===== src/rtl/fetch_pkg.sv =====
// Shared fetch-stage definitions: FSM state encoding and next-PC select codes.
// The fetch datapath decodes SEL_DIR with the same SEL_* constants.
package fetch_pkg;

   localparam logic [1:0] ST_BOOT = 2'd0;
   localparam logic [1:0] ST_RUN  = 2'd1;
   localparam logic [1:0] ST_WAIT = 2'd2;
   localparam logic [1:0] ST_HALT = 2'd3;

   localparam logic [1:0] SEL_PC4 = 2'b00;
   localparam logic [1:0] SEL_JR  = 2'b01;
   localparam logic [1:0] SEL_JMP = 2'b10;

   // jmp_exe outranks jr_exe when both resolve in the same cycle
   function automatic logic [1:0] redirect_sel(input logic jmp, input logic jr);
      logic [1:0] sel;
      sel = SEL_PC4;
      if (jmp)     sel = SEL_JMP;
      else if (jr) sel = SEL_JR;
      return sel;
   endfunction

endpackage


===== src/rtl/fetch_control_if.sv =====
// Handshake bundle between the pipeline and the fetch sequencer.
// Optional statistics outputs exist only when FETCH_CTRL_STATS_EN is defined.
interface fetch_control_if #(parameter int unsigned CNT_W = 16);

   logic       jmp_exe;
   logic       jr_exe;
   logic       load_use;
   logic       imem_ready;
   logic       halt_req;
   logic [1:0] SEL_DIR;
   logic       pc_en;
   logic       ifid_en;
   logic       ifid_flush;
   logic       idex_flush;
   logic       halted;
   logic       boot_done;

`ifdef FETCH_CTRL_STATS_EN
   logic [CNT_W-1:0] stall_cnt;
   logic [CNT_W-1:0] wait_cnt;
   logic [CNT_W-1:0] redirect_cnt;

   modport master (
      output jmp_exe, jr_exe, load_use, imem_ready, halt_req,
      input  SEL_DIR, pc_en, ifid_en, ifid_flush, idex_flush, halted, boot_done,
      input  stall_cnt, wait_cnt, redirect_cnt
   );

   modport slave (
      input  jmp_exe, jr_exe, load_use, imem_ready, halt_req,
      output SEL_DIR, pc_en, ifid_en, ifid_flush, idex_flush, halted, boot_done,
      output stall_cnt, wait_cnt, redirect_cnt
   );
`else
   // width only matters for the statistics build
   if (CNT_W == 0) begin : g_no_cnt_w
   end

   modport master (
      output jmp_exe, jr_exe, load_use, imem_ready, halt_req,
      input  SEL_DIR, pc_en, ifid_en, ifid_flush, idex_flush, halted, boot_done
   );

   modport slave (
      input  jmp_exe, jr_exe, load_use, imem_ready, halt_req,
      output SEL_DIR, pc_en, ifid_en, ifid_flush, idex_flush, halted, boot_done
   );
`endif

endinterface


===== src/rtl/fetch_ctrl_sat_cnt.sv =====
// Saturating event counter used for fetch statistics; holds at all-ones.
module fetch_ctrl_sat_cnt #(
   parameter int unsigned W = 16
) (
   input  logic         clk_i,
   input  logic         rst_ni,
   input  logic         inc_i,
   output logic [W-1:0] cnt_o
);

   logic [W-1:0] cnt_q, cnt_d;

   // advance on each event until the counter reaches all-ones
   always_comb begin
      cnt_d = cnt_q;
      if (inc_i && (cnt_q != '1))
         cnt_d = cnt_q + {{(W-1){1'b0}}, 1'b1};
   end

   // counter register, cleared by reset
   always_ff @(posedge clk_i or negedge rst_ni) begin
      if (!rst_ni) cnt_q <= '0;
      else         cnt_q <= cnt_d;
   end

   assign cnt_o = cnt_q;

endmodule


===== src/rtl/fetch_control.sv =====
// Fetch-stage sequencer: boot delay, redirect/halt/stall/wait arbitration.
// Outputs are Mealy (state + current inputs). Optional statistics counters
// are built when FETCH_CTRL_STATS_EN is defined.
module fetch_control
   import fetch_pkg::*;
#(
   parameter int unsigned BOOT_CYCLES = 4,
   parameter int unsigned CNT_W       = 16
) (
   input  logic            reloj,
   input  logic            reset_n,
   fetch_control_if.slave  fif
);

   localparam logic [7:0] BOOT_LAST = 8'(BOOT_CYCLES - 1);

   logic [1:0] state_q, state_d;
   logic [7:0] boot_cnt_q, boot_cnt_d;
   logic       boot_done_q, boot_done_d;
   logic       redirect_req;

   assign redirect_req = fif.jmp_exe | fif.jr_exe;

   // next state and Mealy outputs, priority redirect > halt > load-use > imem wait
   always_comb begin
      state_d        = state_q;
      boot_cnt_d     = boot_cnt_q;
      boot_done_d    = boot_done_q;
      fif.SEL_DIR    = SEL_PC4;
      fif.pc_en      = 1'b0;
      fif.ifid_en    = 1'b0;
      fif.ifid_flush = 1'b0;
      fif.idex_flush = 1'b0;
      fif.halted     = 1'b0;
      case (state_q)
         ST_BOOT: begin
            fif.ifid_flush = 1'b1;
            fif.idex_flush = 1'b1;
            boot_cnt_d     = boot_cnt_q + 8'd1;
            if (boot_cnt_q == BOOT_LAST) begin
               state_d     = ST_RUN;
               boot_done_d = 1'b1;
            end
         end
         ST_HALT: begin
            fif.halted     = 1'b1;
            fif.ifid_flush = 1'b1;
            fif.idex_flush = 1'b1;
            // a redirect arriving while halted still steers the PC
            if (redirect_req) begin
               fif.SEL_DIR = redirect_sel(fif.jmp_exe, fif.jr_exe);
               fif.pc_en   = 1'b1;
            end
            state_d = fif.halt_req ? ST_HALT : ST_RUN;
         end
         default: begin
            // RUN and WAIT share one priority list
            if (redirect_req) begin
               fif.SEL_DIR    = redirect_sel(fif.jmp_exe, fif.jr_exe);
               fif.pc_en      = 1'b1;
               fif.ifid_flush = 1'b1;
               fif.idex_flush = 1'b1;
               state_d        = ST_RUN;
            end else if (fif.halt_req) begin
               fif.ifid_flush = 1'b1;
               state_d        = ST_HALT;
            end else if (fif.load_use) begin
               fif.idex_flush = 1'b1;
               state_d        = ST_RUN;
            end else if (!fif.imem_ready) begin
               state_d        = ST_WAIT;
            end else begin
               fif.pc_en      = 1'b1;
               fif.ifid_en    = 1'b1;
               state_d        = ST_RUN;
            end
         end
      endcase
   end

   // state, boot counter and sticky boot flag
   always_ff @(posedge reloj or negedge reset_n) begin
      if (!reset_n) begin
         state_q     <= ST_BOOT;
         boot_cnt_q  <= '0;
         boot_done_q <= 1'b0;
      end else begin
         state_q     <= state_d;
         boot_cnt_q  <= boot_cnt_d;
         boot_done_q <= boot_done_d;
      end
   end

   assign fif.boot_done = boot_done_q;

`ifdef FETCH_CTRL_STATS_EN
   logic redirect_ev, stall_ev, wait_ev, run_or_wait;

   assign run_or_wait = (state_q == ST_RUN) || (state_q == ST_WAIT);
   assign redirect_ev = (state_q != ST_BOOT) && redirect_req;
   assign stall_ev    = run_or_wait && !redirect_req && !fif.halt_req && fif.load_use;
   assign wait_ev     = (state_q == ST_WAIT);

   fetch_ctrl_sat_cnt #(.W(CNT_W)) u_stall_cnt (
      .clk_i (reloj), .rst_ni (reset_n), .inc_i (stall_ev),    .cnt_o (fif.stall_cnt)
   );
   fetch_ctrl_sat_cnt #(.W(CNT_W)) u_wait_cnt (
      .clk_i (reloj), .rst_ni (reset_n), .inc_i (wait_ev),     .cnt_o (fif.wait_cnt)
   );
   fetch_ctrl_sat_cnt #(.W(CNT_W)) u_redirect_cnt (
      .clk_i (reloj), .rst_ni (reset_n), .inc_i (redirect_ev), .cnt_o (fif.redirect_cnt)
   );
`else
   // width only matters for the statistics build
   if (CNT_W == 0) begin : g_no_cnt_w
   end
`endif

endmodule


===== src/flat_wrapper.sv =====
// flat-port wrapper written by rule: the top's interface ports become plain ports
module fetch_control_flat import fetch_pkg::*;
#(
   parameter int unsigned BOOT_CYCLES = 4,
   parameter int unsigned CNT_W       = 16
)
  (reloj, reset_n, fif_jmp_exe, fif_jr_exe, fif_load_use, fif_imem_ready, fif_halt_req, fif_SEL_DIR, fif_pc_en, fif_ifid_en, fif_ifid_flush, fif_idex_flush, fif_halted, fif_boot_done);
  fetch_control_if #(.CNT_W(CNT_W)) fif_i ();
  input  logic reloj;
  input  logic reset_n;
  input wire logic [$bits(fif_i.jmp_exe)-1:0] fif_jmp_exe;
  input wire logic [$bits(fif_i.jr_exe)-1:0] fif_jr_exe;
  input wire logic [$bits(fif_i.load_use)-1:0] fif_load_use;
  input wire logic [$bits(fif_i.imem_ready)-1:0] fif_imem_ready;
  input wire logic [$bits(fif_i.halt_req)-1:0] fif_halt_req;
  output wire logic [$bits(fif_i.SEL_DIR)-1:0] fif_SEL_DIR;
  output wire logic [$bits(fif_i.pc_en)-1:0] fif_pc_en;
  output wire logic [$bits(fif_i.ifid_en)-1:0] fif_ifid_en;
  output wire logic [$bits(fif_i.ifid_flush)-1:0] fif_ifid_flush;
  output wire logic [$bits(fif_i.idex_flush)-1:0] fif_idex_flush;
  output wire logic [$bits(fif_i.halted)-1:0] fif_halted;
  output wire logic [$bits(fif_i.boot_done)-1:0] fif_boot_done;
  assign fif_i.jmp_exe = fif_jmp_exe;
  assign fif_i.jr_exe = fif_jr_exe;
  assign fif_i.load_use = fif_load_use;
  assign fif_i.imem_ready = fif_imem_ready;
  assign fif_i.halt_req = fif_halt_req;
  assign fif_SEL_DIR = fif_i.SEL_DIR;
  assign fif_pc_en = fif_i.pc_en;
  assign fif_ifid_en = fif_i.ifid_en;
  assign fif_ifid_flush = fif_i.ifid_flush;
  assign fif_idex_flush = fif_i.idex_flush;
  assign fif_halted = fif_i.halted;
  assign fif_boot_done = fif_i.boot_done;
  fetch_control #(.BOOT_CYCLES(BOOT_CYCLES), .CNT_W(CNT_W)) u_core (.reloj(reloj), .reset_n(reset_n), .fif(fif_i));
endmodule

===== config.mk =====
export PLATFORM = ihp-sg13g2
export DESIGN_NAME = fetch_control_flat
export DESIGN_NICKNAME = d
export VERILOG_FILES = /design/src/rtl/fetch_pkg.sv /design/src/rtl/fetch_control_if.sv /design/src/rtl/fetch_ctrl_sat_cnt.sv /design/src/rtl/fetch_control.sv /design/src/flat_wrapper.sv
export SDC_FILE = /design/constraint.sdc
export NUM_CORES = 1
export LEC_CHECK = 0
export BUFFER_PORTS_ARGS = -buffer_cell sg13g2_buf_4
export CAP_MARGIN = 10
export CELL_PAD_IN_SITES_DETAIL_PLACEMENT = 1
export CELL_PAD_IN_SITES_GLOBAL_PLACEMENT = 1
export CORE_AREA = 22 22 85 88
export DETAILED_ROUTE_END_ITERATION = 8
export DIE_AREA = 0 0 107 110
export GPL_ROUTABILITY_DRIVEN = 0
export PLACE_DENSITY = 0.52
export SETUP_SLACK_MARGIN = 0.15
export SYNTH_ARGS = -nofsm -noshare
export SYNTH_HDL_FRONTEND = slang
export SYNTH_SLANG_ARGS = --single-unit

===== constraint.sdc =====
create_clock -name reloj -period 0.9 [get_ports reloj]
set_input_delay 0 -clock reloj [delete_from_list [all_inputs] [get_ports reloj]]
set_output_delay 0 -clock reloj [all_outputs]
set_load 0.05 [all_outputs]

==> results.toml, run 1 <==
[run_status]
status = "complete, no violations"

[grt]
antenna_found_initial = 0
grt_max_degree = 8
grt_pass1_wl_um = 3460
grt_usage_pct = 2.88
overflow = 0
grt_pass1_vias = 527

[floorplan]
tap_cells = 0
start_util_pct = 25.3
dieHeight_um = 110
pin_count = 15
dieArea_sq_um = 11800
die_width_um = 107
row_count = 17
core_sq_um = 4040

[cts]
clockBufferDepth = 2
cts_tree = "done"
clk_pin_slew_ns = 0.07
htreeDepth = 1
root_buffer = "buf_2"
numCtsBuffers = 3
clock-sinks = 11
insertion_delay_ns = 0.17

[drt]
route.detailed.drc = 0
via_per_inst = 5.27
dr.pass1.iters = 2
vias = 495
drt-total-wl_um = 2270
post_drt_wl_per_cell_um = 24.2
drtAntennaViolNets = 0
drt_iter0_drc = 30

[finish]
drive_gt1_share_pct = 36.2
fillers = 287
fin_area_sq_um = 1510
nets = 102
area_growth_pct = 48.1
num_antenna_cells = 0

[timing]
setup_violations = 0
hold_violations = 0
relSlewSlack_pct = 91.9
final_max_slew_viol_count = 0
fmax_ghz = 1.14
fin_skew_ns = 0.00232
rsz0062_at_grt = "true"
fin_crit_sh_pct = 97.4
setup_ws_ns = 0.0234
fanout_violations = 0
timing.final.crit_period_ns = 0.877
worst_slew_pin_slew_ns = 0.202

[critical_path]
cp.arrival_ns = 0.88
crit_path_top_delay_cell = "dfrbpq_2"
startpoint = "u_core.state_q[0]"
reg2reg_to = "u_core.boot_cnt_q[5]"
reg2reg_from = "u_core.boot_cnt_q[3]"
max_stage_delay_ns = 0.22
cp_cell_sequence = "xor2_1 > and2_2 > and3_1 > buf_8"
path_buf_inv = 1
ff2ff_setup_slack_ns = 0.06
r2r.worst_path.cells = 4
cp-end-kind = "output port"
critPathTopFamily = "simple AND/OR/NAND/NOR gates"
startpoint_type = "flop"
worstPathMaxFanout = 4
crit_type = "reg -> out"
critPathRequiredTime_ns = 0.90

[hold_path]
hold_path_class = "in -> reg"
worstHoldPathCells = 4
holdCritStartpoint = "fif_load_use"
holdPathEnd = "u_core.state_q[1]"

[logic_synthesis]
synth_top_area_share_pct = 52.8
synth.area.top_cells = "dfrbpq_1, xnor2_1, nor2_1"
seq_area_frac_synth_pct = 52.8
netlist_area_sq_um = 1020
synthCells = 61
yosysTopAreaCell = "dfrbpq_1"
synth_warnings = 1
synth_cell_types = 18
ys_seq_elements = 11
synth_area_per_cell_sq_um = 16.7
synth_nets = 68

[placement]
place_area_sq_um = 1250
port_buffers = 14
place_ws_ns = 0.0660
hpwl_um = 1570

[power]
p_per_area_nw_per_um2 = 956
peakVddDrop_v = 0.0113
power_mw = 1.45
power.leakage_nw = 161

[run]
maxCapViolations = 0
==> cells in the final DEF (no fill, tap or decap), drive strengths merged <==
cell and n:
inv 6, o21ai 2, and2 3, nand3 4, a21oi 3, nand2b 1, or2 1, and3 1
nand4 1, xnor2 6, a22oi 1, nor4 3, xor2 3, nand2 5, dlygate4sd3 2, nor2 6
dfrbpq 11, buf 31, nor3 4
==> layout make-up <==
cell class | count | area, sq um | share of cell area, %
clock inverter | 1 | 5.44 | 0.360
timing repair buffer | 30 | 408 | 27.0
sequential | 11 | 544 | 36.0
multi-input combinational | 44 | 501 | 33.1
inverter | 5 | 27.2 | 1.80
clock buffer | 3 | 27.2 | 1.80
==> synthesized netlist by cell type <==
library cell   n
dfrbpq_1      11
nor2_1         6
xnor2_1        6
inv_1          5
nand2_1        5
nand3_1        4
nor3_1         4
a21oi_1        3
and2_1         3
nor4_1         3
xor2_1         3
o21ai_1        2
a22oi_1        1
and3_1         1
buf_4          1
nand2b_1       1
nand4_1        1
or2_1          1
==> stage by stage <==
| stage | instances | utilization (%) | TNS (ns) | hold WS (ns) |
|---|---|---|---|---|
| 6_report | 94 | 37.4 | 0 | 0.0773 |
| 5_1_grt | 94 | 37.4 | -0.0662 | 0.0672 |
| 4_1_cts | 91 | 35.9 | 0 | 0.00775 |
| 3_5_place_dp | 75 | 31.0 | 0 | 0.196 |
| 3_3_place_gp | 75 | 31.0 | 0 | 0.198 |
| 2_1_floorplan | 61 | - | 0 | 0.0714 |
==> logic make-up after synthesis <==
kind of cell | synth area share (%)
AND/OR/NAND/NOR | 24.9
flip-flops | 52.8
XOR/XNOR | 12.8
AO/OA/AOI/OAI | 5.50
buffers and inverters | 4.09
==> flip-flops by register name, indices dropped and copies added, names as in the netlist <==
signal / flops
u_core.fif.boot_done: 1
u_core.state_q: 2
u_core.boot_cnt_q: 8
==> routing by layer <==
metal	wire length [um]	vias to the layer above	GRT usage (%)
Metal2	1410	214	7.92
Metal5	0	-	0
Metal1	-	281	-
Metal3	859	0	4.01
Metal4	0	0	0
==> report_power, final <==
part	internal [mW]	switching [mW]	total, mW
Sequential	0.802	0.0639	0.866
Clock	0.0701	0.107	0.177
Combinational	0.186	0.217	0.403
Total	1.06	0.388	1.45
==> worst reg2reg max path: stages (launching register included) <==
cell and delay, ns:
dfrbpq_1 0.23, nand3_1 0.14, buf_1 0.12, nor3_2 0.12, xnor2_1 0.11
==> what timing repair did <==
action | 4_1_cts | 5_1_grt
setup buffers | 12 | 1
endpoints found under the hold margin | 0 | 2
pin swaps | 8 | 11
resized for setup | 10 | 3
setup endpoints to repair | 13 | 17
hold buffers | 0 | 2
==> worst max path at each step <==
stage	to	slack, ns	depth (start not counted)
2_1_floorplan	u_core.boot_cnt_q[5]	0.15	4
3_3_place_gp	u_core.boot_cnt_q[5]	0.06	3
3_5_place_dp	u_core.boot_cnt_q[5]	0.07	3
4_1_cts	fif_ifid_en	0.04	4
5_1_grt	fif_ifid_en	-0.05	4
6_report	fif_ifid_en	0.02	4
(Power assumes the default switching activity.)
==> run 2, diff against run 1 <==
--- a/config.mk
+++ b/config.mk
@@ -5,11 +5,12 @@
 export SDC_FILE = /design/constraint.sdc
 export NUM_CORES = 1
 export LEC_CHECK = 0
-export BUFFER_PORTS_ARGS = -buffer_cell sg13g2_buf_4
+export BUFFER_PORTS_ARGS = -buffer_cell sg13g2_buf_2
 export CAP_MARGIN = 10
 export CELL_PAD_IN_SITES_DETAIL_PLACEMENT = 1
 export CELL_PAD_IN_SITES_GLOBAL_PLACEMENT = 1
 export CORE_AREA = 22 22 85 88
+export CTS_CLUSTER_SIZE = 5
 export DETAILED_ROUTE_END_ITERATION = 8
 export DIE_AREA = 0 0 107 110
 export GPL_ROUTABILITY_DRIVEN = 0
==> run 2 against run 1 <==
Compared with the run above:
- register-to-register slack better by 0.05 ns
- first-iteration DRC count down 37%
- flip-flop and latch count unchanged
- die area unchanged
- worst setup slack better by 0.036 ns
- critical endpoint unchanged
- largest cell class unchanged
==> results.toml, run 2 (same netlist as run 1, synthesis figures left out) <==
[run_status]
status = "complete, no violations"

[timing]
fmax_ghz = 1.19
rsz0062_at_grt = "true"
setup_violations = 0
fin_skew_ns = 0.00472
worst_slew_pin_slew_ns = 0.160
hold_violations = 0
fin_crit_sh_pct = 93.4
timing.final.crit_period_ns = 0.841
tns_ns = 0
fanout_violations = 0
holdWs_ns = 0.0467
final_max_slew_viol_count = 0
relSlewSlack_pct = 93.6

[finish]
final_cell_mix = "buf_2, buf_1, buf_8"
num_antenna_cells = 0
top_register = "u_core.boot_cnt_q"
final_cell_count_no_fill = 96
largest_register_ffs = 8
area_growth_pct = 48.7
fillers = 292
nets = 104
drive_gt1_share_pct = 44.8
fin_area_sq_um = 1520
multiInputGateArea_sq_um = 517
regArea_sq_um = 550

[placement]
place_area_sq_um = 1180
hpwl_um = 1560
port_buffers = 14
dp.cells = 76

[cts]
cts_tree = "done"
clk_pin_slew_ns = 0.07
htreeDepth = 1
clock-sinks = 11
root_buffer = "buf_2"
insertion_delay_ns = 0.16
numCtsBuffers = 3
clockBufferDepth = 2

[floorplan]
row_count = 17
pin_count = 15
dieHeight_um = 110
core_sq_um = 4040
dieArea_sq_um = 11800
die_width_um = 107
tap_cells = 0
start_util_pct = 25.3

[hold_path]
holdCritStartpoint = "fif_halt_req"
worstHoldPathCells = 3
hold_path_class = "in -> reg"
holdPathEnd = "u_core.state_q[1]"

[power]
power.leakage_nw = 159
peakVddDrop_v = 0.00495
p_per_area_nw_per_um2 = 974

[critical_path]
cp.arrival_ns = 0.84
r2r.worst_path.cells = 5
worstPathMaxFanout = 4
cp-end-kind = "output port"
reg2reg_from = "u_core.state_q[1]"
startpoint_type = "flop"
critPathRequiredTime_ns = 0.90
reg2reg_to = "u_core.boot_cnt_q[4]"
ff2ff_setup_slack_ns = 0.11
crit_type = "reg -> out"

[drt]
via_per_inst = 5.32
drtAntennaViolNets = 0
drt-total-wl_um = 2250
drt_iter0_drc = 19
post_drt_wl_per_cell_um = 23.5
route.detailed.drc = 0
vias = 511
dr.pass1.iters = 6

[grt]
grt_pass1_vias = 570
antenna_found_initial = 0
overflow = 0
grt_pass1_wl_um = 3530
grt_usage_pct = 2.80
grt_max_degree = 8

[run]
maxCapViolations = 0
-- run 2: cell count changes in the layout (fill, tap and decap cells not counted), sizes merged --
cell	before	now
dlygate4sd3	2	0
buf	31	35
-- run 2: what timing repair did --
item	4_1_cts	5_1_grt
resized for setup	16	15
setup buffers	10	6
pin swaps	5	13
cloned	0	0
hold buffers	0	0
hold endpoints to repair	0	0
endpoints found under the setup margin	14	16
-- run 2: report_power, final --
| group | switching (mW) | total (mW) | internal [mW] |
|---|---|---|---|
| sequential | 0.0639 | 0.873 | 0.809 |
| combinational | 0.234 | 0.436 | 0.203 |
| clock | 0.0993 | 0.169 | 0.0699 |
-- run 2: worst max-delay path, stage by stage (launching register included) --
cell and delay, ns:
dfrbpq_2 0.22, xor2_1 0.10, and2_2 0.13, and3_1 0.13
buf_8 0.09
-- run 2: worst max-delay path by stage --
stage               slack (ns)  depth (start not counted)              start                    to
floorplan                 0.15                          4  u_core.state_q[0]  u_core.boot_cnt_q[5]
CTS                       0.05                          4  u_core.state_q[1]           fif_ifid_en
global route             0.006                          4  u_core.state_q[0]           fif_ifid_en
finish                    0.06                          4  u_core.state_q[1]           fif_ifid_en
detailed placement        0.04                          3  u_core.state_q[0]  u_core.boot_cnt_q[7]
global placement          0.05                          3  u_core.state_q[0]  u_core.boot_cnt_q[5]
-- run 2: layout make-up --
class                   count  area share (%)
clock inverters             1           0.358
inverters                   5            1.79
clock buffers               3            1.79
repair buffers             32            25.8
multi-input cells          44            34.1
flip-flops and latches     11            36.2
-- run 2: stage by stage --
step | util, % | worst slack [ns] | total power [mW]
after CTS | 34.2 | 0.0465 | 1.41
after global routing | 37.6 | 0.00601 | 1.55
after global placement | 29.3 | 0.0544 | 1.17
after detailed placement | 29.3 | 0.0443 | 1.18
final | 37.6 | 0.0593 | 1.48
after floorplan | - | 0.151 | 1.08
-- run 2: metal layers --
layer / vias to the layer above / wire [um] / track usage (%) / part of all wire, %
Metal5: - / 0 / 0 / 0
Metal4: 0 / 0 / 0 / 0
Metal3: 0 / 892 / 4.27 / 40
Metal2: 228 / 1360 / 7.27 / 60
Metal1: 283 / - / - / -
==> run 3, diff against run 2 <==
--- a/config.mk
+++ b/config.mk
@@ -14,7 +14,7 @@
 export DETAILED_ROUTE_END_ITERATION = 8
 export DIE_AREA = 0 0 107 110
 export GPL_ROUTABILITY_DRIVEN = 0
-export PLACE_DENSITY = 0.52
+export PLACE_DENSITY = 0.56
 export SETUP_SLACK_MARGIN = 0.15
 export SYNTH_ARGS = -nofsm -noshare
 export SYNTH_HDL_FRONTEND = slang
==> run 3 against run 2 <==
Compared with the run above:
- critical path depth did not move
- via count grew 2.0%
- routed wire length rose by 2.4%
- worst hold slack got worse by 0.021 ns
- critical path type unchanged
- largest power group unchanged
==> results.toml, run 3 (same netlist as run 1, synthesis figures left out) <==
[run_status]
status = "complete, no violations"

[critical_path]
max_stage_delay_ns = 0.22
path_buf_inv = 1
crit_type = "reg -> out"
worstPathMaxFanout = 4
cp.arrival_ns = 0.87
cp-end-kind = "output port"
startpoint = "u_core.state_q[0]"
reg2reg_from = "u_core.state_q[0]"
crit_path_top_delay_cell = "dfrbpq_2"
startpoint_type = "flop"
cp_cell_sequence = "xor2_1 > and2_2 > and3_1 > buf_8"
critPathRequiredTime_ns = 0.90
critPathTopFamily = "simple AND/OR/NAND/NOR gates"

[grt]
grt_pass1_wl_um = 3540
antenna_found_initial = 0
grt_pass1_vias = 557
grt_max_degree = 7
overflow = 0
grt_usage_pct = 2.79

[timing]
fin_crit_sh_pct = 96.7
final_max_slew_viol_count = 0
fin_skew_ns = 0.00355
holdWs_ns = 0.0253
setup_ws_ns = 0.0297
hold_violations = 0
fmax_ghz = 1.15
worst_slew_pin_slew_ns = 0.185
tns_ns = 0
fanout_violations = 0
rsz0062_at_grt = "true"
relSlewSlack_pct = 92.6
setup_violations = 0
timing.final.crit_period_ns = 0.870

[run]
maxCapViolations = 0

[drt]
vias = 521
wl_metal2_um = 1260
wl_metal3_um = 1040
drt-total-wl_um = 2310
drt_iter0_drc = 29
post_drt_wl_per_cell_um = 22.6
via_per_inst = 5.11
route.detailed.drc = 0
dr.pass1.iters = 2
metal4_length_um = 5
drtAntennaViolNets = 0

[placement]
dp.cells = 76
place_ws_ns = 0.0745
hpwl_um = 1600
port_buffers = 14
place_area_sq_um = 1180

[floorplan]
row_count = 17
start_util_pct = 25.3
core_sq_um = 4040
pin_count = 15
die_width_um = 107
dieHeight_um = 110
dieArea_sq_um = 11800
tap_cells = 0

[finish]
fin_area_sq_um = 1530
nets = 110
top_register = "u_core.boot_cnt_q"
final_cell_count_no_fill = 102
num_antenna_cells = 0
drive_gt1_share_pct = 45.1
largest_register_ffs = 8
final_cell_mix = "buf_2, buf_1, dfrbpq_2"
area_growth_pct = 50.1
fillers = 295
fin_util_pct = 37.9
layout_commonest_cell = "buf_2"

[cts]
htreeDepth = 1
root_buffer = "buf_2"
clk_pin_slew_ns = 0.07
cts_tree = "done"
clockBufferDepth = 2
clock-sinks = 11
numCtsBuffers = 3
insertion_delay_ns = 0.17

[power]
p_per_area_nw_per_um2 = 979
power.leakage_nw = 157
peakVddDrop_v = 0.00607
power_mw = 1.50

[hold_path]
holdCritStartpoint = "fif_halt_req"
hold_path_class = "in -> reg"
[run 3: path summary, 6_finish.rpt]
check	end	slack [ns]	depth (start not counted)
min in group asynchronous	u_core.boot_cnt_q[6]	0.05	1
hold reg to reg	u_core.boot_cnt_q[7]	0.28	1
hold / removal	u_core.state_q[1]	0.03	3
setup reg to reg	u_core.boot_cnt_q[5]	0.09	4
max in group asynchronous	u_core.boot_cnt_q[7]	0.62	2
setup / recovery	fif_ifid_en	0.03	4
[run 3: per-layer routing]
metal | up-vias | share of wire (%) | GRT usage (%)
Metal3 | 2 | 45 | 4.62
Metal2 | 224 | 55 | 6.74
Metal5 | - | 0 | 0
Metal1 | 295 | - | -
Metal4 | 0 | 0.22 | 0
[run 3: area by class of cell]
| class | instances | area [sq um] | area share (%) |
|---|---|---|---|
| sequential | 11 | 552 | 36.0 |
| multi-input combinational | 44 | 517 | 33.7 |
| inverter | 5 | 27.2 | 1.78 |
| clock inverter | 1 | 5.44 | 0.355 |
| clock buffer | 3 | 27.2 | 1.78 |
| timing repair buffer | 38 | 405 | 26.4 |
[run 3: power by group]
part	switching [mW]	internal [mW]
combinational	0.249	0.209
clock	0.107	0.0701
sequential	0.0532	0.813
[run 3: worst register-to-register path, stage delays in order (launching register included)]
cell	delay (ns)
dfrbpq_2	0.22
or2_2	0.19
buf_1	0.10
nor3_2	0.10
xnor2_1	0.10
[run 3: repair_timing]
item	4_1_cts	5_1_grt
hold buffers	0	0
setup buffers	14	8
pin swaps	8	6
gates resized for setup	23	9
gates cloned	0	0
endpoints found under the hold margin	0	0
setup endpoints to repair	12	16
